### config.mk
export PLATFORM = asap7
export DESIGN_NAME = reg_scoreboard
export DESIGN_NICKNAME = d
export VERILOG_FILES = /design/src/rtl/reg_scoreboard.sv
export SDC_FILE = /design/constraint.sdc
export NUM_CORES = 1
export LEC_CHECK = 0
export BUFFER_PORTS_ARGS = -buffer_cell BUFx4_ASAP7_75t_R
export CAP_MARGIN = 15
export CORE_MARGIN = 1.5
export CORE_UTILIZATION = 50
export CORNER = BC
export DETAILED_ROUTE_END_ITERATION = 8
export PLACE_DENSITY = 0.7
export SETUP_SLACK_MARGIN = 40.0
export SLEW_MARGIN = 20
export SYNTH_ARGS = -nofsm -noshare
export SYNTH_HDL_FRONTEND = slang
export SYNTH_SLANG_ARGS = --single-unit
### constraint.sdc
# times in ps, capacitances in fF
create_clock -name clk -period 550 [get_ports clk]
set_clock_uncertainty 10 [all_clocks]
set_input_delay 27.5 -clock clk [delete_from_list [all_inputs] [get_ports clk]]
set_output_delay 27.5 -clock clk [all_outputs]
set_load 1 [all_outputs]
### src/rtl/reg_scoreboard.sv
// reg_scoreboard: tracks pending register writes and flags RAW/WAW hazards at issue.
module reg_scoreboard #(
    parameter int ADDRESS_LEN  = 5,
    parameter int MAX_INFLIGHT = 4,
    parameter int CNT_LEN      = 3
) (
    input  logic                   clk,
    input  logic                   rst_n,
    input  logic                   issue_valid,
    output logic                   issue_ready,
    input  logic                   issue_reg_write,
    input  logic [ADDRESS_LEN-1:0] issue_rd_addr,
    input  logic [ADDRESS_LEN-1:0] issue_rs1_addr,
    input  logic [ADDRESS_LEN-1:0] issue_rs2_addr,
    input  logic                   wb_valid,
    input  logic [ADDRESS_LEN-1:0] wb_addr,
    input  logic                   flush,
    output logic                   stall,
    output logic [CNT_LEN-1:0]     inflight_count,
    output logic                   wb_error
);
    localparam int NREG = 2**ADDRESS_LEN;
    localparam logic [CNT_LEN-1:0] MAX_CNT = CNT_LEN'(MAX_INFLIGHT);
    logic [NREG-1:0]    pending_q, pending_d, set_mask, clr_mask;
    logic [CNT_LEN-1:0] count_q, count_d;
    logic               wb_error_q, wb_error_d;
    logic               tracked, set_w, wb_hit, wb_miss;
    // A tracked write can never target a pending rd (WAW stall), so set and clear never collide.
    always_comb begin
        tracked     = issue_reg_write && issue_rd_addr != '0;
        stall       = issue_valid && ((issue_rs1_addr != '0 && pending_q[issue_rs1_addr]) ||
                                      (issue_rs2_addr != '0 && pending_q[issue_rs2_addr]) ||
                                      (tracked && pending_q[issue_rd_addr]));
        issue_ready = !stall && !flush && !(tracked && count_q == MAX_CNT);
        set_w       = issue_valid && issue_ready && tracked;
        wb_hit      = wb_valid && wb_addr != '0 && pending_q[wb_addr];
        wb_miss     = wb_valid && wb_addr != '0 && !pending_q[wb_addr];
        set_mask    = set_w ? NREG'(1) << issue_rd_addr : '0;
        clr_mask    = wb_hit ? NREG'(1) << wb_addr : '0;
        pending_d   = flush ? '0 : (pending_q | set_mask) & ~clr_mask;
        pending_d[0] = 1'b0;
        count_d     = flush ? '0 : count_q + CNT_LEN'(set_w) - CNT_LEN'(wb_hit);
        wb_error_d  = wb_error_q || (wb_miss && !flush);
    end
    always_ff @(posedge clk or negedge rst_n) begin
        if (!rst_n) begin
            pending_q  <= '0;
            count_q    <= '0;
            wb_error_q <= 1'b0;
        end else begin
            pending_q  <= pending_d;
            count_q    <= count_d;
            wb_error_q <= wb_error_d;
        end
    end
    assign inflight_count = count_q;
    assign wb_error       = wb_error_q;
endmodule

==> results of run 1 <==
sequential cells by signal (all words and copies together), names as in the netlist:
register and cells:
pending_q 31, inflight_count 3, wb_error 1
worst max-delay path by stage:
stage                     slack (ps)                           to
final                            150  inflight_count[2]$_DFF_PN0_
after global routing             142  inflight_count[2]$_DFF_PN0_
after CTS                        155  inflight_count[2]$_DFF_PN0_
after detailed placement         131  inflight_count[2]$_DFF_PN0_
after global placement           137  inflight_count[2]$_DFF_PN0_
after floorplan                  194  inflight_count[2]$_DFF_PN0_
metrics by stage:
step	cell area (um^2)	power, mW
floorplan	53.6	0.134
global placement	55.9	0.150
detailed placement	55.9	0.151
CTS	56.7	0.202
global route	56.7	0.210
finish	56.7	0.202
report_power, final:
group          internal [mW]  switching [mW]  total [mW]  leakage [nW]
logic                 0.0430          0.0470      0.0900          26.1
registers             0.0575         0.00295      0.0604          3.53
clock network         0.0155          0.0364      0.0519         0.381
cells by family (layout without fill, tap and decap cells):
group / Yosys count / after routing / share of synthesized area
AO/OA/AOI/OAI: 116 / 116 / 0.306
XOR/XNOR: 4 / 4 / 0.0123
adder cells (fa/ha/maj): 1 / 1 / 0.00391
buffers and inverters: 84 / 90 / 0.0993
flip-flops: 35 / 35 / 0.254
other: 1 / 35 / 0.000839
AND/OR/NAND/NOR: 187 / 187 / 0.324
routing by layer:
metal,GRT usage,vias up,share of wire
M1,-,1590,-
M2,0.207,2372,0.34
M3,0.192,403,0.50
M4,0.0338,53,0.13
M5,0.0272,0,0.033
M6,0,0,0
M7,0,-,0
cell type report:
class                      count  area [um^2]  area share
inverter                      48         2.11      0.0373
clock buffer                   5        0.365     0.00643
clock inverter                 3        0.233     0.00411
tie                           35         1.53      0.0270
timing repair buffer          34         3.38      0.0597
sequential                    35         13.3       0.234
multi-input combinational    308         33.7       0.593
tap                           74         2.16      0.0381
synth_stat cells (all sizes together), types with 2 or more instances:
master     instances
NOR2              11
OA211             47
OR2               18
AOI211             2
BUF               36
OR4               20
AO21              11
DFFASRHQN         35
AO31               4
OAI21              3
OA31               3
OR3               32
OR5                6
NAND2             56
INV               48
AOI21              3
AO221              4
XNOR2              4
AND3              26
AO32               2
AOI221            17
AND2              17
AOI22             11
OA21               8
worst reg2reg max path, stage delays in order (launching register included):
cell and delay [ps]:
DFFASRHQNx1 66, NAND2x1 10, OA211x2 27, OR5x1 30, AO32x1 28, AO31x2 17
OR4x1 61, NAND2x1 40, AOI21x1 17, FAx1 22, XNOR2x2 29, XNOR2x2 20
AND2x2 14
==> run_results.csv, run 1 <==
group,metric,value,unit
setup_path,cp_slowest_cell,"DFFASRHQNx1",
detailed_routing,m4_length,184,um
yosys,async_flop_share,1.00,
clock_network,post_cts_resized,0,
floorplanning,fp.dieW,13.2,um
setup_path,worst_path_largest_cell_delay,66,ps
setup_path,worst-path-stages,12,
clock_network,clkTransAtPathRegs,27,ps
yosys,yosys_register_bits,35,
setup_path,cp-end-kind,"register",
setup_path,cp_top_family,"simple AND/OR/NAND/NOR gates",
worst_hold_path,min_path_type,"input port to async pin",
clock_network,htree_levels,2,
detailed_routing,viasPerCell,8.15,
place,dp_slack,131,ps
timing,drv_slew,0,
place,gp_congestion,0.656,
global_route,grt_pass1_wl,2.10,mm
clock_network,ctsHoldBuffers,3,
setup_path,critPathRequiredTime,571,ps
yosys,synth_cells,428,
floorplanning,rows,37,
setup_path,crit_arrival,420,ps
place,hpwl,1.01,mm
yosys,yosysSeqAreaShare,0.254,
global_route,first_global_vias,3867,
floorplanning,start_util,0.514,
timing,setup_viol,0,
place,dp_cells,531,
clock_network,cts_setup_buffers,0,
setup_path,cp-startpoint,"pending_q[25]$_DFF_PN0_",
detailed_routing,drt-total-wl,1.42,mm
clock_network,cts_num_sinks,35,
detailed_routing,m2_length,480,um
setup_path,timing.rr.start,"pending_q[25]$_DFF_PN0_",
timing,fin_crit,400,ps
setup_path,crit_type,"register to register",
clock_network,cts_tree,"built",
finish,fin_nets,494,
finish,syn_to_final_growth,8.75,%
yosys,synth_top_area_cell,"DFFASRHQNx1",
finish,diodes,0,
floorplanning,dieArea,175,um^2
setup_path,crit_buf_inv,0,
finish,final_cells,542,
timing,tightest_slew,102,ps
yosys,ys_warn_count,1,
global_route,grt_max_degree,36,
setup_path,r2r_slack,150,ps
timing,holdWs,1.63,ps
timing,tns,0,ps
detailed_routing,drt_first_iter_violations,135,
timing,fmax,2500,MHz
yosys,synthTopCellsByArea,"DFFASRHQNx1 25%, OA211x2 11%, NAND2x1 9.4%, AOI221x1 6.7%, OR3x1 5.4%",
floorplanning,io_pins,32,
setup_path,cp-start-kind,"register",
detailed_routing,drcViolationCount,0,
setup_path,crit_path_max_fanout,18,
setup_path,crit_chain,"NAND2x1, OA211x2, OR5x1, AO32x1, AO31x2, OR4x1, NAND2x1, AOI21x1, FAx1, XNOR2x2, XNOR2x2, AND2x2",
floorplanning,core_area,101,um^2
global_route,grt_usage,0.0949,
yosys,synth_top_area_share,0.254,
setup_path,rr_endpoint,"inflight_count[2]$_DFF_PN0_",
yosys,ys_types,34,
detailed_routing,wire_per_inst,2.61,um
timing,rsz0062_at_grt,"false",
detailed_routing,num_vias,4418,
detailed_routing,ant_nets,0,
finish,layout_common_cells,"56 x NAND2x1, 47 x INVx1, 47 x OA211x2",
timing,slew_headroom,0.680,
clock_network,clockRootBuffer,"BUFx2",
floorplanning,die_h,13.2,um
pwr,p_leak,30.0,nW
clock_network,numCtsBuffers,5,
detailed_routing,wl_m3,704,um
run,drv_cap,0,
outcome,status,"completed",
detailed_routing,drt_pass1_iterations,4,
finish,nFillCells,582,
global_route,grt-ovfl-total,0,
clock_network,clock_latency,40,ps
yosys,synth-main-ff-cell,"DFFASRHQNx1",
clock_network,clockBufferDepth,2,
finish,post-route-util,0.559,
yosys,synth.avg_cell_area,0.122,um^2
timing,hold_viol,0,
yosys,synth_area,52.1,um^2
pwr,ir_drop,1460,uV
timing,setup_ws,150,ps
pwr,power.density,3570,nW/um^2
setup_path,reg2reg_depth,12,
place,port_buffers,31,
finish,mostFrequentLayoutCell,"NAND2x1",
timing,final.period_utilization,0.727,
finish,drive_gt1_frac,0.312,
No activity file was read; power rests on OpenSTA's default activity.
==> run 2, diff against run 1 <==
--- a/config.mk
+++ b/config.mk
@@ -5,13 +5,14 @@
 export SDC_FILE = /design/constraint.sdc
 export NUM_CORES = 1
 export LEC_CHECK = 0
+export ABC_AREA = 1
 export BUFFER_PORTS_ARGS = -buffer_cell BUFx4_ASAP7_75t_R
 export CAP_MARGIN = 15
 export CORE_MARGIN = 1.5
 export CORE_UTILIZATION = 50
 export CORNER = BC
 export DETAILED_ROUTE_END_ITERATION = 8
-export PLACE_DENSITY = 0.7
+export PLACE_DENSITY = 0.73
 export SETUP_SLACK_MARGIN = 40.0
 export SLEW_MARGIN = 20
 export SYNTH_ARGS = -nofsm -noshare
==> constraint.sdc (replaced) <==
# times in ps, capacitances in fF
create_clock -name clk -period 345 [get_ports clk]
set_clock_uncertainty 10 [all_clocks]
set_input_delay 17.25 -clock clk [delete_from_list [all_inputs] [get_ports clk]]
set_output_delay 17.25 -clock clk [all_outputs]
set_load 1 [all_outputs]
==> run 2 against run 1 <==
Sequential share of layout area decreased by 2.7 points. Sequential power rose by 50%. Power is 56% higher. Via count grew 7.8%. Area after synthesis increased by 16%. Fmax is 36% higher. Critical endpoint unchanged. Critical path depth grew 2.
==> run_results.csv, run 2 <==
group,metric,value,unit
outcome,status,"completed",
finish,largest_reg_flops,31,
run,drv_cap,0,
finish,fin_nets,558,
timing,setup_viol,0,
clock_network,clockRootBuffer,"BUFx4",
setup_path,cp_slowest_cell,"DFFASRHQNx1",
floorplanning,io_pins,32,
detailed_routing,viasPerCell,7.78,
worst_hold_path,min_to,"wb_error$_DFF_PN0_",
yosys,synth-main-ff-cell,"DFFASRHQNx1",
timing,hold_viol,0,
global_route,grt_max_degree,36,
setup_path,cp-end-kind,"register",
floorplanning,fp.dieW,14.0,um
setup_path,r2r_slack,50,ps
setup_path,crit_chain,"INVx1, AOI211x1, NOR2x1, OAI21x1, AOI21x1, NOR2x1, NAND2x1, OAI21x1, NAND3x2, XOR2x1, NOR2x1, FAx1, XOR2x2, NOR2x1",
setup_path,timing.rr.start,"pending_q[13]$_DFF_PN0_",
finish,top_register,"pending_q",
timing,holdWs,3.82,ps
floorplanning,start_util,0.509,
place,port_buffers,31,
detailed_routing,wire_per_inst,2.42,um
yosys,synth_top_area_share,0.220,
finish,syn_to_final_growth,6.46,%
yosys,synth.avg_cell_area,0.122,um^2
timing,setup_ws,50.3,ps
detailed_routing,drt_pass1_iterations,4,
timing,final.period_utilization,0.854,
setup_path,cp-start-kind,"register",
global_route,grt_usage,0.0902,
yosys,yosysSeqAreaShare,0.220,
yosys,ys_warn_count,1,
clock_network,htree_levels,2,
detailed_routing,num_vias,4762,
pwr,power.total,0.316,mW
clock_network,clkTransAtPathRegs,18,ps
setup_path,crit_path_max_fanout,3,
setup_path,cp_common_cell,"NOR2x1",
worst_hold_path,min_path_type,"input port to register",
worst_hold_path,min-delay-start,"wb_addr[4]",
place,dp_slack,24.5,ps
yosys,synth_cells,492,
detailed_routing,drt-total-wl,1.48,mm
finish,nFillCells,642,
setup_path,critPathRequiredTime,365,ps
pwr,p_leak,32.3,nW
yosys,synthTopCellsByArea,"DFFASRHQNx1 22%, AOI211x1 11%, OAI21x1 9.1%, AOI21x1 7.2%, NOR2x1 7.1%",
timing,rsz0062_at_grt,"false",
pwr,ir_drop,2560,uV
worst_hold_path,worst_hold_path.num_cells,4,
pwr,power.density,4920,nW/um^2
finish,layout_common_cells,"50 x INVx1, 49 x NOR2x1, 47 x OAI21x1",
floorplanning,rows,40,
clock_network,numCtsBuffers,5,
yosys,async_flop_share,1.00,
setup_path,reg2reg_depth,14,
detailed_routing,drcViolationCount,0,
floorplanning,core_area,118,um^2
floorplanning,die_h,14.0,um
timing,drv_slew,0,
finish,design_area,64.1,um^2
timing,tns,0,ps
setup_path,rr_endpoint,"inflight_count[2]$_DFF_PN0_",
floorplanning,dieArea,195,um^2
timing,fmax,3390,MHz
finish,diodes,0,
global_route,grt-ovfl-total,0,
clock_network,clock_latency,43,ps
yosys,ys_types,30,
detailed_routing,ant_nets,0,
place,gp_congestion,0.621,
finish,drive_gt1_frac,0.222,
yosys,synth_area,60.2,um^2
finish,mostFrequentLayoutCell,"INVx1",
global_route,grt_pass1_wl,2.28,mm
clock_network,clockBufferDepth,2,
yosys,synthMostInstantiatedCell,"INVx1",
setup_path,crit_type,"register to register",
setup_path,crit_arrival,315,ps
place,hpwl,1.07,mm
yosys,synth_top_area_cell,"DFFASRHQNx1",
yosys,synth_commonest_cells,"52 x INVx1, 49 x NOR2x1, 47 x OAI21x1, 43 x NAND2x1, 41 x OA21x2",
timing,slew_headroom,0.642,
setup_path,worst_path_largest_cell_delay,50,ps
clock_network,cts_tree,"built",
global_route,first_global_vias,4260,
yosys,yosys_register_bits,35,
timing,tightest_slew,115,ps
place,dpl_cell_area,62.6,um^2
timing,fin_crit,295,ps
detailed_routing,drt_first_iter_violations,60,
clock_network,cts_num_sinks,35,
==> run 2: cells by family after synthesis <==
group / Yosys count / synth area share
AO/OA/AOI/OAI: 187 / 0.387
XOR/XNOR: 3 / 0.00823
adder cells (fa/ha/maj): 1 / 0.00339
buffers and inverters: 110 / 0.135
flip-flops: 35 / 0.220
other: 1 / 0.000726
AND/OR/NAND/NOR: 155 / 0.245
==> run 2: stage by stage <==
step / std cells / utilization
after floorplan: 526 / -
after global placement: 596 / 0.529
after detailed placement: 596 / 0.529
after CTS: 608 / 0.538
after global routing: 612 / 0.542
final: 612 / 0.542
==> run 2: cell type report <==
type                    instances  area [um^2]  area share
multi-input cells             346         38.8       0.605
well taps                      80         2.33      0.0364
inverters                      60         2.78      0.0434
clock inverters                 3        0.277     0.00432
repair buffers                 48         4.64      0.0723
tie cells                      35         1.53      0.0239
clock buffers                   5        0.510     0.00796
flip-flops and latches         35         13.3       0.207
==> run 2: worst max path at each step <==
stage	depth (start not counted)	slack (ps)	from	end
after floorplan	14	65	pending_q[13]$_DFF_PN0_	inflight_count[2]$_DFF_PN0_
after global placement	15	29	issue_rs2_addr[0]	inflight_count[2]$_DFF_PN0_
after detailed placement	15	24	issue_rs2_addr[0]	inflight_count[2]$_DFF_PN0_
after CTS	14	43	pending_q[13]$_DFF_PN0_	inflight_count[2]$_DFF_PN0_
after global routing	15	41	pending_q[16]$_DFF_PN0_	inflight_count[2]$_DFF_PN0_
final	14	50	pending_q[13]$_DFF_PN0_	inflight_count[2]$_DFF_PN0_
==> run 2: critical path, delay by kind of cell (launching register included) <==
kind | cells | cell delay [ps]
compound gates | 4 | 55
simple gates | 6 | 75
fa+ha+maj | 1 | 21
xor+xnor | 2 | 48
flops | 1 | 50
buf+inv | 1 | 21
==> run 2: routing by layer <==
metal | share of wire | global-route usage | wire (um) | vias to the layer above
M1 | - | - | - | 1756
M2 | 0.36 | 0.211 | 532 | 2596
M3 | 0.50 | 0.182 | 733 | 369
M4 | 0.12 | 0.0273 | 178 | 41
M5 | 0.024 | 0.0156 | 36 | 0
M6 | 0 | 0 | 0 | 0
M7 | 0 | 0 | 0 | -
==> run 2: where the power goes <==
group	total, mW	internal, mW	switching, mW
sequential	0.0903	0.0876	0.00266
combinational	0.122	0.0419	0.0798
clock	0.104	0.0411	0.0626
total	0.316	0.171	0.145
==> run 2: what timing repair did <==
item / in CTS / in global routing
resized for setup: 0 / 3
setup buffers: 1 / 4
pin swaps: 1 / 2
hold endpoints to repair: 46 / 0
hold buffers: 3 / 0
endpoints found under the setup margin: 2 / 2
==> run 3, diff against run 2 <==
--- a/config.mk
+++ b/config.mk
@@ -12,6 +12,7 @@
 export CORE_UTILIZATION = 50
 export CORNER = BC
 export DETAILED_ROUTE_END_ITERATION = 8
+export GPL_TIMING_DRIVEN = 0
 export PLACE_DENSITY = 0.73
 export SETUP_SLACK_MARGIN = 40.0
 export SLEW_MARGIN = 20
==> run 3 against run 2 <==
Sequential power about the same. Worst setup slack better by 2.6 ps. Sequential cell count did not move. Worst hold slack worse by 2.8 ps. Global-route usage up 0.89 points. Non-clock buffer count up 43. Core utilization rose by 4.2 points. Power rose by 9.8%. Critical path depth increased by 2. Register-to-register slack better by 3 ps. Critical endpoint unchanged.
==> run_results.csv, run 3 (same netlist as run 2, synthesis figures left out) <==
group,metric,value,unit
detailed_routing,drt-total-wl,1.60,mm
floorplanning,core_area,118,um^2
setup_path,cp-start-kind,"register",
worst_hold_path,min_path_type,"input port to register",
pwr,power.density,5020,nW/um^2
clock_network,numCtsBuffers,5,
setup_path,crit_path_max_fanout,3,
outcome,status,"completed",
detailed_routing,ant_nets,0,
place,dp_cells,628,
clock_network,clockBufferDepth,2,
pwr,pwr-share-comb,0.400,
floorplanning,io_pins,32,
timing,hold_viol,0,
floorplanning,die_h,14.0,um
timing,fmax,3420,MHz
setup_path,rr_endpoint,"inflight_count[2]$_DFF_PN0_",
clock_network,clock_latency,41,ps
setup_path,timing.rr.start,"pending_q[19]$_DFF_PN0_",
timing,slew_headroom,0.643,
detailed_routing,drt_pass1_iterations,4,
finish,mostFrequentLayoutCell,"NOR2x1",
setup_path,critPathRequiredTime,364,ps
floorplanning,start_util,0.509,
worst_hold_path,worst_hold_path.num_cells,5,
detailed_routing,wire_per_inst,2.44,um
finish,drive_gt1_frac,0.284,
floorplanning,dieArea,195,um^2
place,port_buffers,22,
floorplanning,rows,40,
pwr,p_int,0.210,mW
timing,setup_viol,0,
detailed_routing,m2_length,571,um
timing,final.period_utilization,0.847,
clock_network,clockRootBuffer,"BUFx4",
finish,nFillCells,652,
setup_path,crit_type,"register to register",
clock_network,clkTransAtPathRegs,16,ps
setup_path,crit_arrival,311,ps
pwr,p_seq_frac,0.261,
global_route,grt_usage,0.0991,
clock_network,cts_tree,"built",
global_route,first_global_vias,4531,
pwr,ir_drop,2210,uV
detailed_routing,drcViolationCount,0,
finish,multiInputGateArea,38.9,um^2
pwr,clkPwrFrac,0.338,
timing,fin_crit,292,ps
pwr,p_sw,0.137,mW
detailed_routing,num_vias,4943,
place,hpwl,1.23,mm
detailed_routing,viasPerCell,7.56,
timing,drv_slew,0,
pwr,p_leak,37.8,nW
worst_hold_path,min-delay-start,"flush",
timing,rsz0062_at_grt,"false",
finish,largest_reg_flops,31,
global_route,grt_max_degree,36,
pwr,power.total,0.347,mW
run,drv_cap,0,
finish,fin_nets,601,
clock_network,cts_num_sinks,35,
detailed_routing,m4_length,186,um
global_route,grt-ovfl-total,0,
place,gp_congestion,0.600,
finish,final_cells,654,
finish,diodes,0,
pwr,switching_share,0.395,
timing,tns,0,ps
finish,top_register,"pending_q",
finish,seqCellArea,13.3,um^2
global_route,grt_pass1_wl,2.46,mm
detailed_routing,wl_m3,812,um
setup_path,reg2reg_depth,16,
finish,syn_to_final_growth,14.6,%
finish,layout_common_cells,"49 x NOR2x1, 48 x INVx1, 47 x OAI21x1",
floorplanning,fp.dieW,14.0,um
setup_path,r2r_slack,53,ps
clock_network,htree_levels,2,
detailed_routing,drt_first_iter_violations,91,
worst_hold_path,min_to,"inflight_count[0]$_DFF_PN0_",
setup_path,cp-end-kind,"register",
timing,tightest_slew,114,ps
[run 3: power groups by stage]
stage / Sequential, mW / Clock [mW] / Combinational [mW]
floorplan: 0.0925 / 0 / 0.105
global placement: 0.0930 / 0 / 0.133
detailed placement: 0.0930 / 0 / 0.134
CTS: 0.0907 / 0.117 / 0.136
global route: 0.0907 / 0.122 / 0.144
finish: 0.0906 / 0.117 / 0.139
[run 3: per-layer routing]
metal	global-route usage	vias up	part of all wire
M7	0	-	0
M6	0	0	0
M5	0.0123	0	0.016
M4	0.0287	36	0.12
M3	0.214	372	0.51
M2	0.221	2694	0.36
M1	-	1841	-
[run 3: worst max-delay path by stage]
stage | start | end | slack, ps
after floorplan | pending_q[13]$_DFF_PN0_ | inflight_count[2]$_DFF_PN0_ | 65
after global placement | pending_q[13]$_DFF_PN0_ | inflight_count[2]$_DFF_PN0_ | 33
after detailed placement | pending_q[13]$_DFF_PN0_ | inflight_count[2]$_DFF_PN0_ | 29
after CTS | pending_q[21]$_DFF_PN0_ | inflight_count[2]$_DFF_PN0_ | 41
after global routing | pending_q[19]$_DFF_PN0_ | inflight_count[2]$_DFF_PN0_ | 42
final | pending_q[19]$_DFF_PN0_ | inflight_count[2]$_DFF_PN0_ | 53
[run 3: final cells by class]
type	instances	share of cell area
repair buffers	41	0.0574
plain buffers	50	0.0779
inverters	60	0.0407
tie cells	35	0.0222
multi-input cells	346	0.563
clock buffers	7	0.0133
flip-flops and latches	35	0.192
well taps	80	0.0338
[run 3: stage by stage]
step / cell area (um^2) / utilization / hold slack [ps] / worst slack (ps)
final: 69.1 / 0.583 / 0.993 / 52.9
after global routing: 69.1 / 0.583 / 2.90 / 41.7
after CTS: 67.9 / 0.573 / 1.20 / 41.4
after detailed placement: 66.3 / 0.560 / 20.7 / 29.1
after global placement: 66.3 / 0.560 / 20.9 / 33.4
after floorplan: 61.7 / - / -9.65 / 64.9
[run 3: worst max-delay path, stage by stage, from the launching register on]
cell         delay (ps)
DFFASRHQNx1          54
BUFx3                21
OAI21x1               9
OAI21x1               9
NOR2x1               11
OAI21x1               9
AOI21x1              11
NOR2x1               11
NAND2x1              16
OAI21x1              15
NAND3x2              15
BUFx3                17
BUFx6f               12
NAND2x2               6
FAx1                 18
XOR2x2               26
NOR2x1                7
[run 3: repair_timing]
item | 4_1_cts | 5_1_grt
hold buffers | 4 | 0
setup buffers | 4 | 11
resized for setup | 0 | 5
hold endpoints to repair | 40 | 0
setup endpoints to repair | 2 | 2
pin swaps | 1 | 6
